[config.mk]
export PLATFORM = ihp-sg13g2
export DESIGN_NAME = mem_access_responder
export DESIGN_NICKNAME = d
export VERILOG_FILES = /design/src/rtl/mem_access_responder_pkg.sv /design/src/rtl/mem_load_extend.sv /design/src/rtl/mem_access_responder.sv
export SDC_FILE = /design/constraint.sdc
export NUM_CORES = 1
export LEC_CHECK = 0
export BUFFER_PORTS_ARGS = -buffer_cell sg13g2_buf_2
export CAP_MARGIN = 20
export CORE_UTILIZATION = 47
export CTS_BUF_LIST = sg13g2_buf_8
export CTS_CLUSTER_SIZE = 7
export DETAILED_ROUTE_END_ITERATION = 10
export GPL_TIMING_DRIVEN = 0
export PLACE_DENSITY_LB_ADDON = 0.05
export SLEW_MARGIN = 20
export SYNTH_ARGS = -nofsm -noshare
export SYNTH_HDL_FRONTEND = slang
export SYNTH_SLANG_ARGS = --single-unit
[constraint.sdc]
create_clock -name clk -period 2.85 [get_ports clk]
set_clock_uncertainty 0.15 [all_clocks]
set_input_delay 0.57 -clock clk [delete_from_list [all_inputs] [get_ports clk]]
set_output_delay 0.57 -clock clk [all_outputs]
set_load 0.005 [all_outputs]
[src/rtl/mem_access_responder_pkg.sv]
`default_nettype none
// ============================================================================
// Module      : mem_access_responder_pkg
// Description : Shared encodings for the memory access responder: data width,
//               request size codes, FSM state encoding and store lane helpers.
// Revision    : 1.0 - initial release
// ============================================================================
package mem_access_responder_pkg;

  localparam int DATA_W = 32;

  localparam logic [1:0] SIZE_BYTE    = 2'd0;
  localparam logic [1:0] SIZE_HALF    = 2'd1;
  localparam logic [1:0] SIZE_WORD    = 2'd2;
  localparam logic [1:0] SIZE_ILLEGAL = 2'd3;

  typedef enum logic [1:0] {
    ST_IDLE  = 2'd0,
    ST_ISSUE = 2'd1,
    ST_WAIT  = 2'd2,
    ST_RESP  = 2'd3
  } state_t;

  // Byte-lane write enables for a store of the given size at byte offset off.
  function automatic logic [3:0] store_we(input logic [1:0] size, input logic [1:0] off);
    logic [3:0] we;
    we = 4'b0000;
    case (size)
      SIZE_BYTE: we = 4'b0001 << off;
      SIZE_HALF: we = off[1] ? 4'b1100 : 4'b0011;
      SIZE_WORD: we = 4'b1111;
      default:   we = 4'b0000;
    endcase
    return we;
  endfunction

  // Replicate right-aligned store data across all lanes it may land in.
  function automatic logic [DATA_W-1:0] store_data(input logic [1:0] size,
                                                   input logic [DATA_W-1:0] wdata);
    logic [DATA_W-1:0] d;
    d = wdata;
    case (size)
      SIZE_BYTE: d = {4{wdata[7:0]}};
      SIZE_HALF: d = {2{wdata[15:0]}};
      default:   d = wdata;
    endcase
    return d;
  endfunction

endpackage
`default_nettype wire

[src/rtl/mem_load_extend.sv]
`default_nettype none
// ============================================================================
// Module      : mem_load_extend
// Description : Selects the addressed byte/half lane of an SRAM read word and
//               sign- or zero-extends it to 32 bits; words pass through.
// Revision    : 1.0 - initial release
// ============================================================================
module mem_load_extend
  import mem_access_responder_pkg::*;
(
  input  logic [DATA_W-1:0] rdata,
  input  logic [1:0]        addr,
  input  logic [1:0]        size,
  input  logic              load_unsigned,
  output logic [DATA_W-1:0] result
);

  logic [7:0]  byte_sel;
  logic [15:0] half_sel;

  // Lane select followed by extension according to size and signedness.
  always_comb begin
    byte_sel = 8'h00;
    half_sel = 16'h0000;
    result   = '0;
    case (addr)
      2'd0:    byte_sel = rdata[7:0];
      2'd1:    byte_sel = rdata[15:8];
      2'd2:    byte_sel = rdata[23:16];
      default: byte_sel = rdata[31:24];
    endcase
    half_sel = addr[1] ? rdata[31:16] : rdata[15:0];
    case (size)
      SIZE_BYTE: result = {{24{~load_unsigned & byte_sel[7]}}, byte_sel};
      SIZE_HALF: result = {{16{~load_unsigned & half_sel[15]}}, half_sel};
      SIZE_WORD: result = rdata;
      default:   result = '0;
    endcase
  end

endmodule
`default_nettype wire

[src/rtl/mem_access_responder.sv]
`default_nettype none
// ============================================================================
// Module      : mem_access_responder
// Description : Single-outstanding core-side memory responder. Accepts a
//               fetch/load/store, checks alignment/range/size, performs one
//               SRAM access and returns a one-cycle response pulse.
// Revision    : 1.0 - initial release
// ============================================================================
module mem_access_responder
  import mem_access_responder_pkg::*;
#(
  parameter  int MEM_WORDS    = 4096,
  parameter  int READ_LATENCY = 1,
  localparam int ADDR_W       = $clog2(MEM_WORDS)
) (
  input  logic              clk,
  input  logic              reset,
  input  logic              req_valid,
  output logic              req_ready,
  input  logic              req_write,
  input  logic [31:0]       req_addr,
  input  logic [1:0]        req_size,
  input  logic              req_unsigned,
  input  logic [31:0]       req_wdata,
  output logic              resp_valid,
  output logic [31:0]       resp_rdata,
  output logic              resp_error,
  output logic              mem_en,
  output logic [3:0]        mem_we,
  output logic [ADDR_W-1:0] mem_addr,
  output logic [31:0]       mem_wdata,
  input  logic [31:0]       mem_rdata
);

  localparam logic [31:0] MEM_WORDS_U = 32'(MEM_WORDS);
  localparam logic [1:0]  CNT_LOAD    = 2'(READ_LATENCY - 1);

  state_t            state;
  state_t            state_next;
  logic              accept;
  logic              req_err;
  logic              write_q;
  logic [1:0]        size_q;
  logic              unsigned_q;
  logic [1:0]        offset_q;
  logic              err_q;
  logic [3:0]        we_q;
  logic [ADDR_W-1:0] addr_q;
  logic [31:0]       wdata_q;
  logic [31:0]       rdata_q;
  logic [1:0]        cnt_q;
  logic [31:0]       load_result;

  assign accept = req_valid && req_ready;

  // Request legality: illegal size, misalignment, or word index beyond the SRAM.
  always_comb begin
    req_err = 1'b0;
    if (req_size == SIZE_ILLEGAL)                         req_err = 1'b1;
    if (req_size == SIZE_HALF && req_addr[0])             req_err = 1'b1;
    if (req_size == SIZE_WORD && req_addr[1:0] != 2'b00)  req_err = 1'b1;
    if ({2'b00, req_addr[31:2]} >= MEM_WORDS_U)           req_err = 1'b1;
  end

  mem_load_extend u_load_extend (
    .rdata         (mem_rdata),
    .addr          (offset_q),
    .size          (size_q),
    .load_unsigned (unsigned_q),
    .result        (load_result)
  );

  // State register; reset wins over any concurrent request.
  always_ff @(posedge clk) begin
    if (reset) state <= ST_IDLE;
    else       state <= state_next;
  end

  // Next-state: errors skip the SRAM, stores skip the read wait.
  always_comb begin
    state_next = state;
    case (state)
      ST_IDLE:  if (accept) state_next = req_err ? ST_RESP : ST_ISSUE;
      ST_ISSUE: state_next = write_q ? ST_RESP : ST_WAIT;
      ST_WAIT:  if (cnt_q == 2'd0) state_next = ST_RESP;
      ST_RESP:  state_next = ST_IDLE;
      default:  state_next = ST_IDLE;
    endcase
  end

  // Outputs decoded from state; response fields are forced to zero outside RESP.
  always_comb begin
    req_ready  = (state == ST_IDLE);
    mem_en     = (state == ST_ISSUE);
    mem_we     = (state == ST_ISSUE) ? we_q : 4'b0000;
    resp_valid = (state == ST_RESP);
    resp_error = (state == ST_RESP) && err_q;
    resp_rdata = (state == ST_RESP) ? rdata_q : 32'h0;
  end

  assign mem_addr  = addr_q;
  assign mem_wdata = wdata_q;

  // Request capture, read-latency countdown and load data capture.
  always_ff @(posedge clk) begin
    if (reset) begin
      write_q    <= 1'b0;
      size_q     <= SIZE_BYTE;
      unsigned_q <= 1'b0;
      offset_q   <= 2'b00;
      err_q      <= 1'b0;
      we_q       <= 4'b0000;
      addr_q     <= '0;
      wdata_q    <= 32'h0;
      rdata_q    <= 32'h0;
      cnt_q      <= 2'd0;
    end else begin
      if (accept) begin
        write_q    <= req_write;
        size_q     <= req_size;
        unsigned_q <= req_unsigned;
        offset_q   <= req_addr[1:0];
        err_q      <= req_err;
        we_q       <= (req_write && !req_err) ? store_we(req_size, req_addr[1:0]) : 4'b0000;
        addr_q     <= req_addr[ADDR_W+1:2];
        wdata_q    <= store_data(req_size, req_wdata);
        rdata_q    <= 32'h0;
      end
      if (state == ST_ISSUE) begin
        cnt_q <= CNT_LOAD;
      end else if (state == ST_WAIT && cnt_q != 2'd0) begin
        cnt_q <= cnt_q - 2'd1;
      end
      if (state == ST_WAIT && cnt_q == 2'd0) begin
        rdata_q <= load_result;
      end
    end
  end

endmodule
`default_nettype wire

==> metrics.txt, run 1 <==
status complete, but fails checks; failing checks max-fanout violations; Yosys Warn Count 1; Final TNS setup 0 ns; chip height about 180 µm; GRT Util Overall 0.110; total setup buffers inserted after CTS 0; data arrival time of the worst path about 1.5 ns; syn avg cell area between 15 and 20 µm²; power per cell area about 260 mW/mm²; via count 5,316; max-capacitance violation count 0; Ant. Diodes 0; Seq/Total Area, Yosys 0.459; CTS max path bufs 2; Final Critical Period about 2.2 ns; Avg WL per Cell 28.1 µm; maximum vdd ir drop 7.34 mV; Crit Path Category flop to primary output; CTS Hold Buffers Added 0; Layout area overhead 31.7%; final instance area 0.0128 mm²; fin. max-slew vios 0; Register Area roughly 0.0045 mm²; fin util 0.638; gpl congestion just under 0.6; period utilization 0.765; vias in the first global route between 5,000 and 6,000; synth top area cells dfrbpq_1 (46%), nand2_1 (9.9%), mux2_1 (7.8%); Worst-path clk slew approximately 0.030 ns; largest net degree at the start of global routing 17; H-tree levels 4; port buffer count 183; WHS 0.143 ns; top-count cell post-synth nand2_1; CTS Root Buffer Type buf_8; Worst-Skew Late Latency ~0.23 ns; Leak Pwr around 530 nW; Setup WS pre-CTS slightly above 0.9 ns; Routed WL between 20 and 30 mm; Critical Path RT about 2.1 ns; first-pass GRT wire length about 39 mm; Die ar. approximately 0.032 mm²; Layout fillers ~1,100; Achievable Freq ~460 MHz; flops & latches, synth between 90 and 100; Gate Count Post-Synth about 600; Antenna Nets Post-Route 0; post-detail-place hpwl 22.5 mm; total I/O pin count about 190; measured slew at the worst slew-check pin slightly below 0.3 ns; Synth Flop Type dfrbpq_1; Post-DP Area ~0.012 mm²; Num CTS Buffers 17; CTS sink count about 90; CTS resizes 0; Final setup viols 0; Starting DRT DRC Count about 360; relative slew slack 0.884; initial antenna violation count 0; total congestion overflow 0; via/cell ratio between 5 and 6; CTS tree built; RSZ-0062 raised after global routing false; crit start category flop; area leader, netlist dfrbpq_1; Yosys cell types 33; Final #Nets ~1,000; n_taps 0; CP max FO 8; Die Width around 180 µm; drt drc 0; max-fanout violation count 1; Core Footprint around 0.02 mm²; fraction of layout cells with a size suffix above 1 0.268; proportion of netlist area held by the largest area contributor 0.459; synthesized area about 0.0097 mm²; synth cell count leaders nand2_1 (132), dfrbpq_1 (91), a21oi_1 (48); DRT Pass-1 Iters 5; multi-input logic area ~0.0044 mm²; Critical Path End Type primary output; Tightest Hold Check Type flop to flop; final hold violation count 0; std cell rows 37; starting density of the core 0.484; fin worst setup slack 0.669 ns
## cell families after synthesis
| family | after synthesis | synth area share |
|---|---|---|
| flip-flops | 91 | 0.459 |
| buffers and inverters | 64 | 0.0840 |
| multiplexers | 43 | 0.0805 |
| other | 1 | 0.000747 |
| AO/OA/AOI/OAI | 117 | 0.134 |
| AND/OR/NAND/NOR | 285 | 0.242 |
## flip-flops by register name, summed over array words and instances (netlist names), 2 cells and up
signal     flops
mem_addr      12
cnt_q          2
offset_q       2
we_q           4
rdata_q       32
state          2
mem_wdata     32
size_q         2
## final timing paths
check | from | endpoint | slack (ns) | cells after the start
max | state[1] | resp_rdata[15] | 0.67 | 8
min | we_q[2] | we_q[2] | 0.14 | 2
max reg2reg | state[1] | we_q[1] | 1.04 | 11
min reg2reg | we_q[2] | we_q[2] | 0.14 | 2
## cell usage in the layout, fill, tap and decap left out, drive strengths merged
master,count
nor3,20
dfrbpq,91
mux2,43
nor4,5
and2,46
nor2,42
inv,12
nand4,1
nand2,132
a22oi,8
or2,6
a21oi,51
a21o,2
nand2b,10
or4,1
buf,304
nand3,10
tiehi,91
a221oi,38
nand3b,7
nor2b,5
o21ai,18
## stage by stage
step                      total power, mW  cells
after floorplan                      2.32    691
after global placement               2.53    874
after detailed placement             2.59    921
after CTS                            3.35    943
after global routing                 3.47    943
final                                3.34    943
## per-layer routing
| layer | vias to the layer above | part of all wire | track usage | routed length (µm) |
|---|---|---|---|---|
| Metal5 | - | 0.0032 | 0.00146 | 84 |
| Metal4 | 6 | 0.045 | 0.00732 | 1190 |
| Metal3 | 164 | 0.43 | 0.169 | 11400 |
| Metal2 | 2402 | 0.52 | 0.274 | 13800 |
| Metal1 | 2744 | - | - | - |
## worst max-delay path: stages (launching register included)
cell and delay, ns:
dfrbpq_1 0.19, buf_8 0.08, buf_1 0.15, and2_1 0.13
buf_2 0.13, buf_1 0.14, buf_1 0.20, and2_1 0.14
buf_2 0.08
## power breakdown
group	switching [mW]	internal, mW
clock	0.326	0.440
sequential	0.0458	1.91
combinational	0.331	0.284
total	0.703	2.64
## cell type report
class                           instances  area share
Buffer                                 57      0.0602
Clock buffer                           17      0.0313
Clock inverter                          5     0.00213
Inverter                                7     0.00354
Multi-Input combinational cell        445       0.347
Sequential cell                        91       0.348
Tie cell                               91      0.0516
Timing Repair Buffer                  230       0.156
(Power assumes the default switching activity.)
==> run 2, diff against run 1 <==
ABC_AREA = 1   (was default)
clock period = 2.05 ns   (was 2.85 ns; I/O delays follow)
==> run 2 against run 1 <==
The run still ends with max-fanout violations unresolved. Hold slack got worse by 0.0070 ns. Sequential cell count is the same. Non-clock buffer count down 11. Utilization grew 1.4 points. Clock power is 40% higher. Power grew 43%. Synthesized area is 3.5% lower. Clock-buffer cell count stayed put.
==> metrics.txt, run 2 <==
status complete, but fails checks; failing checks max-fanout violations; period utilization 0.898; Die ar. 0.0311 mm²; H-tree levels 4; Ant. Diodes 0; power per cell area about 380 mW/mm²; via/cell ratio between 5 and 6; CTS sink count just over 90; maximum vdd ir drop about 6.8 mV; starting density of the core 0.490; n_taps 0; initial antenna violation count 0; fin cells 1,015; total power around 4.8 mW; syn avg cell area about 14 µm²; CP max FO 8; Min-Delay Endpoint mem_addr[6]; fraction of layout cells with a size suffix above 1 0.233; Seq/Total Area, Yosys 0.476; Yosys cell types 25; Routed WL roughly 25 mm; Leak Pwr between 400 and 500 nW; post-detail-place hpwl 20.8 mm; measured slew at the worst slew-check pin 0.367 ns; fin worst setup slack ~0.21 ns; proportion of netlist area held by the largest area contributor 0.476; routed wire length on Metal4 just under 900 µm; Avg WL per Cell 24.5 µm; data arrival time of the worst path 1.80 ns; Synth Flop Type dfrbpq_1; Final #Nets 1,115; RSZ-0062 raised after global routing false; Setup WS pre-CTS 0.137 ns; Achievable Freq 543 MHz; Post-DP Area about 0.012 mm²; Worst-Skew Late Latency 0.23 ns; CTS max path bufs 2; Tightest Hold Check Type flop to flop; GRT Util Overall 0.109; hold depth 2; max-capacitance violation count 0; flop-to-flop setup slack between 0.2 and 0.25 ns; via count 5,459; Critical Path RT approximately 2.0 ns; Gate Count Post-Synth 671; Hold Startpoint mem_addr[6]; CTS tree built; final hold violation count 0; final instance area roughly 0.012 mm²; drt drc 0; Final TNS setup 0 ns; area leader, netlist dfrbpq_1; dpl cells a little under 1,000; vias in the first global route roughly 5,500; largest net degree at the start of global routing 17; Antenna Nets Post-Route 0; reg-to-reg endpoint rdata_q[23]; total I/O pin count around 190; synth cell count leaders nand2_1 (177), a21oi_1 (94), dfrbpq_1 (91); most frequent cells in the layout buf_2 (195), nand2_1 (177), a21oi_1 (94); crit start category flop; fin util 0.652; Metal2 wire length approximately 13 mm; Final setup viols 0; relative slew slack 0.853; first-pass GRT wire length 38.0 mm; Yosys Warn Count 1; CTS Hold Buffers Added 0; worst r2r path cells 12; chip height 176 µm; Die Width around 180 µm; port buffer count about 180; Worst-path clk slew 0.03 ns; DR WL Metal3 10.6 mm; synthesized area ~0.0094 mm²; DRT Pass-1 Iters 4; Final Critical Period approximately 1.8 ns; Layout area overhead 33.1%; Critical Path End Type flop; flops & latches, synth a little over 90; max-fanout violation count 1; FF-to-FF Start state[1]; Crit Path Category flop to flop; Num CTS Buffers 17; fin. max-slew vios 0; gpl congestion 0.569; top-count cell post-synth nand2_1; std cell rows 36; Starting DRT DRC Count approximately 420; commonest non-fill, non-tap cell in the layout buf_2; Core Footprint between 0.015 and 0.02 mm²; CTS resizes 0; WHS 0.136 ns; total congestion overflow 0; CTS Root Buffer Type buf_8; synth top area cells dfrbpq_1 (48%), nand2_1 (14%), a21oi_1 (9.1%)
==> run 2: changes by cell type after synthesis, moves of 17 or more <==
cell,change
and2_1,-44
a21oi_1,+46
o21ai_1,+49
mux2_1,-42
nand3_1,+17
nor3_1,-19
inv_1,+45
nor2b_1,+37
a221oi_1,-37
nand2_1,+45
==> run 2: logic make-up after synthesis <==
group	after synthesis	synth area share
other	1	0.000774
flip-flops	91	0.476
AND/OR/NAND/NOR	280	0.234
buffers and inverters	95	0.0774
XOR/XNOR	1	0.00155
AO/OA/AOI/OAI	203	0.211
==> run 2: power by group <==
group / internal [mW] / switching [mW]
Combinational: 0.412 / 0.573
Sequential: 2.67 / 0.0697
Clock: 0.611 / 0.458
==> run 2: repair_timing <==
item                                    CTS  global route
hold endpoints to repair                  0             0
setup buffers                             0             4
endpoints found under the setup margin    0             7
==> run 2: layout make-up <==
class                      instances  area (µm²)
inverter                          51         283
timing repair buffer             232        2020
fill                            1078        6670
clock inverter                     5        27.2
sequential                        91        4460
clock buffer                      17         401
tie                               91         660
buffer                            44         443
multi-input combinational        484        4180
==> run 2: routing by layer <==
metal,track usage,part of all wire
Metal2,0.281,0.54
Metal3,0.163,0.43
Metal4,0.00306,0.036
Metal5,0,0.00060
==> run 2: worst max path at each step <==
stage                      startpoint  cells past startpoint          end  slack [ns]
after floorplan           req_size[1]                      8      we_q[2]        0.65
after global placement    req_size[1]                      8      we_q[2]        0.41
after detailed placement     state[1]                     12  rdata_q[22]        0.14
after CTS                    state[1]                     12  rdata_q[22]        0.13
after global routing         state[1]                     12  rdata_q[23]        0.06
final                        state[1]                     12  rdata_q[23]        0.21
==> run 2: worst max-delay path, stage by stage, from the launching register on <==
cell and delay (ns):
dfrbpq_1 0.22, inv_1 0.06, nor2_1 0.06, inv_1 0.05, nor2_1 0.13, nand2_2 0.13, inv_1 0.10, buf_8 0.10
buf_1 0.20, buf_4 0.17, buf_1 0.15, nand2_1 0.12, a21oi_2 0.07
==> run 3, diff against run 2 <==
CORE_UTILIZATION = 50   (was 47)
==> run 3 against run 2 <==
The run still ends with max-fanout violations unresolved. Sequential share of layout area increased by 0.078 points. Cell count decreased by 0.39%. Global-route usage increased by 0.25 points. Register-to-register slack improved by 0.05 ns. Wire length decreased by 1.6%. Maximum frequency increased by 2.6%. Combinational power decreased by 0.7%. Power decreased by 0.12%. Sequential power about the same. Setup slack improved by 0.046 ns. Critical endpoint unchanged.
==> metrics.txt, run 3 (synthesized netlist as in run 2, its figures left out) <==
dpl cells 989; maximum vdd ir drop between 15 and 20 mV; status complete, but fails checks; Final TNS setup 0 ns; fraction of layout cells with a size suffix above 1 0.235; Layout fillers between 900 and 1,000; flop-to-flop setup slack roughly 0.25 ns; Starting DRT DRC Count around 340; Ant. Diodes 0; commonest non-fill, non-tap cell in the layout buf_2; crit start category flop; measured slew at the worst slew-check pin between 0.3 and 0.4 ns; worst r2r path cells 12; starting density of the core 0.520; power per cell area 384 mW/mm²; first-pass GRT wire length 36.8 mm; CTS tree built; Core Footprint 0.0180 mm²; Worst-path clk slew approximately 0.030 ns; critical path depth 12; CTS Hold Buffers Added 0; CTS sink count 91; Leak Pwr roughly 410 nW; Setup WS pre-CTS about 0.16 ns; port buffer count approximately 180; total setup buffers inserted after CTS 0; fin cells between 1,000 and 1,500; multi-input logic area 0.00418 mm²; Avg WL per Cell approximately 24 µm; RSZ-0062 raised after global routing false; DRT Pass-1 Iters 4; Die ar. slightly below 0.03 mm²; CP bufs+invs 7; crit path from state[1]; Critical Path RT 2.00 ns; reg-to-reg endpoint rdata_q[23]; max-capacitance violation count 0; cell repeated most along the worst path inv_1; Achievable Freq roughly 560 MHz; CP max FO 8; post-detail-place hpwl slightly above 20 mm; final hold violation count 0; Final #Nets 1,111; cell family with most CP delay buffers and inverters; crit path capture rdata_q[23]; relative slew slack 0.843; period utilization 0.876; via/cell ratio 5.38; fin. max-slew vios 0; H-tree levels 4; failing checks max-fanout violations; Crit Path Category flop to flop; crit-path max cell delay 0.20 ns; std cell rows 35; Num CTS Buffers 17; initial antenna violation count 0; Antenna Nets Post-Route 0; Hold Startpoint mem_addr[1]; via count 5,443; largest net degree at the start of global routing 17; critical path cell sequence inv_1 -> nor2_1 -> inv_1 -> nor2_1 -> nand2_2 -> inv_1 -> buf_8 -> buf_2 -> buf_4 -> buf_1 -> nand2_1 -> a21oi_2; Final Critical Period 1.80 ns; n_taps 0; Routed WL roughly 25 mm; gpl congestion ~0.57; WHS 0.134 ns; CTS Root Buffer Type buf_8; data arrival time of the worst path 1.74 ns; Worst-Skew Late Latency ~0.22 ns; Tightest Hold Check Type flop to flop; Die Width between 150 and 200 µm; CTS max path bufs 2; GRT Util Overall 0.111; Register Area between 0.004 and 0.005 mm²; fin worst setup slack 0.254 ns; CP max stage cell dfrbpq_1; most frequent cells in the layout buf_2 (196), nand2_1 (177), a21oi_1 (94); vias in the first global route roughly 5,600; Critical Path End Type flop; Final setup viols 0; CTS resizes 0; total congestion overflow 0; Layout area overhead 32.8%; drt drc 0; max-fanout violation count 1; chip height approximately 170 µm; total I/O pin count approximately 190; FF-to-FF Start state[1]
## run 3: cell types whose count changed in the layout (fill, tap and decap cells not counted), sizes merged
cell	previous run	this run
buf	293	289
## run 3: worst reg2reg max path, stage by stage, from the launching register on
cell and delay [ns]:
dfrbpq_1 0.20, inv_1 0.06, nor2_1 0.07, inv_1 0.05, nor2_1 0.13, nand2_2 0.19, inv_1 0.12, buf_8 0.10
buf_2 0.14, buf_4 0.13, buf_1 0.16, nand2_1 0.11, a21oi_2 0.07
## run 3: worst min path at each step
stage	slack [ns]	cells after the start	end
CTS	0.14	2	mem_addr[10]
finish	0.13	2	mem_addr[1]
global placement	0.13	2	mem_addr[11]
detailed placement	0.13	2	mem_addr[10]
floorplan	0.12	2	write_q
global route	0.16	2	mem_addr[6]
## run 3: final cells by class
type / instances / area share
flip-flops and latches: 91 / 0.358
clock inverters: 5 / 0.00219
tie cells: 91 / 0.0531
repair buffers: 228 / 0.160
plain buffers: 44 / 0.0356
clock buffers: 17 / 0.0322
inverters: 51 / 0.0227
multi-input cells: 484 / 0.336
## run 3: report_power, final
group	internal, mW	total [mW]	switching (mW)
Sequential	2.67	2.73	0.0680
Clock	0.611	1.07	0.461
Combinational	0.409	0.978	0.570
Total	3.69	4.78	1.10
## run 3: stage by stage
stage / utilization / power, mW / instance area, µm²
floorplan: - / 3.32 / 10000
global placement: 0.648 / 3.64 / 11700
detailed placement: 0.666 / 3.72 / 12000
CTS: 0.690 / 4.80 / 12400
global route: 0.690 / 4.99 / 12400
finish: 0.690 / 4.78 / 12400
## run 3: routing by layer
layer   track usage  up-vias  routed length (µm)  part of all wire
Metal1            -     2875                   -                 -
Metal2        0.283     2380               12900              0.53
Metal3        0.170      184               10400              0.42
Metal4      0.00431        4                1200             0.049
Metal5            0        -                  12           0.00049
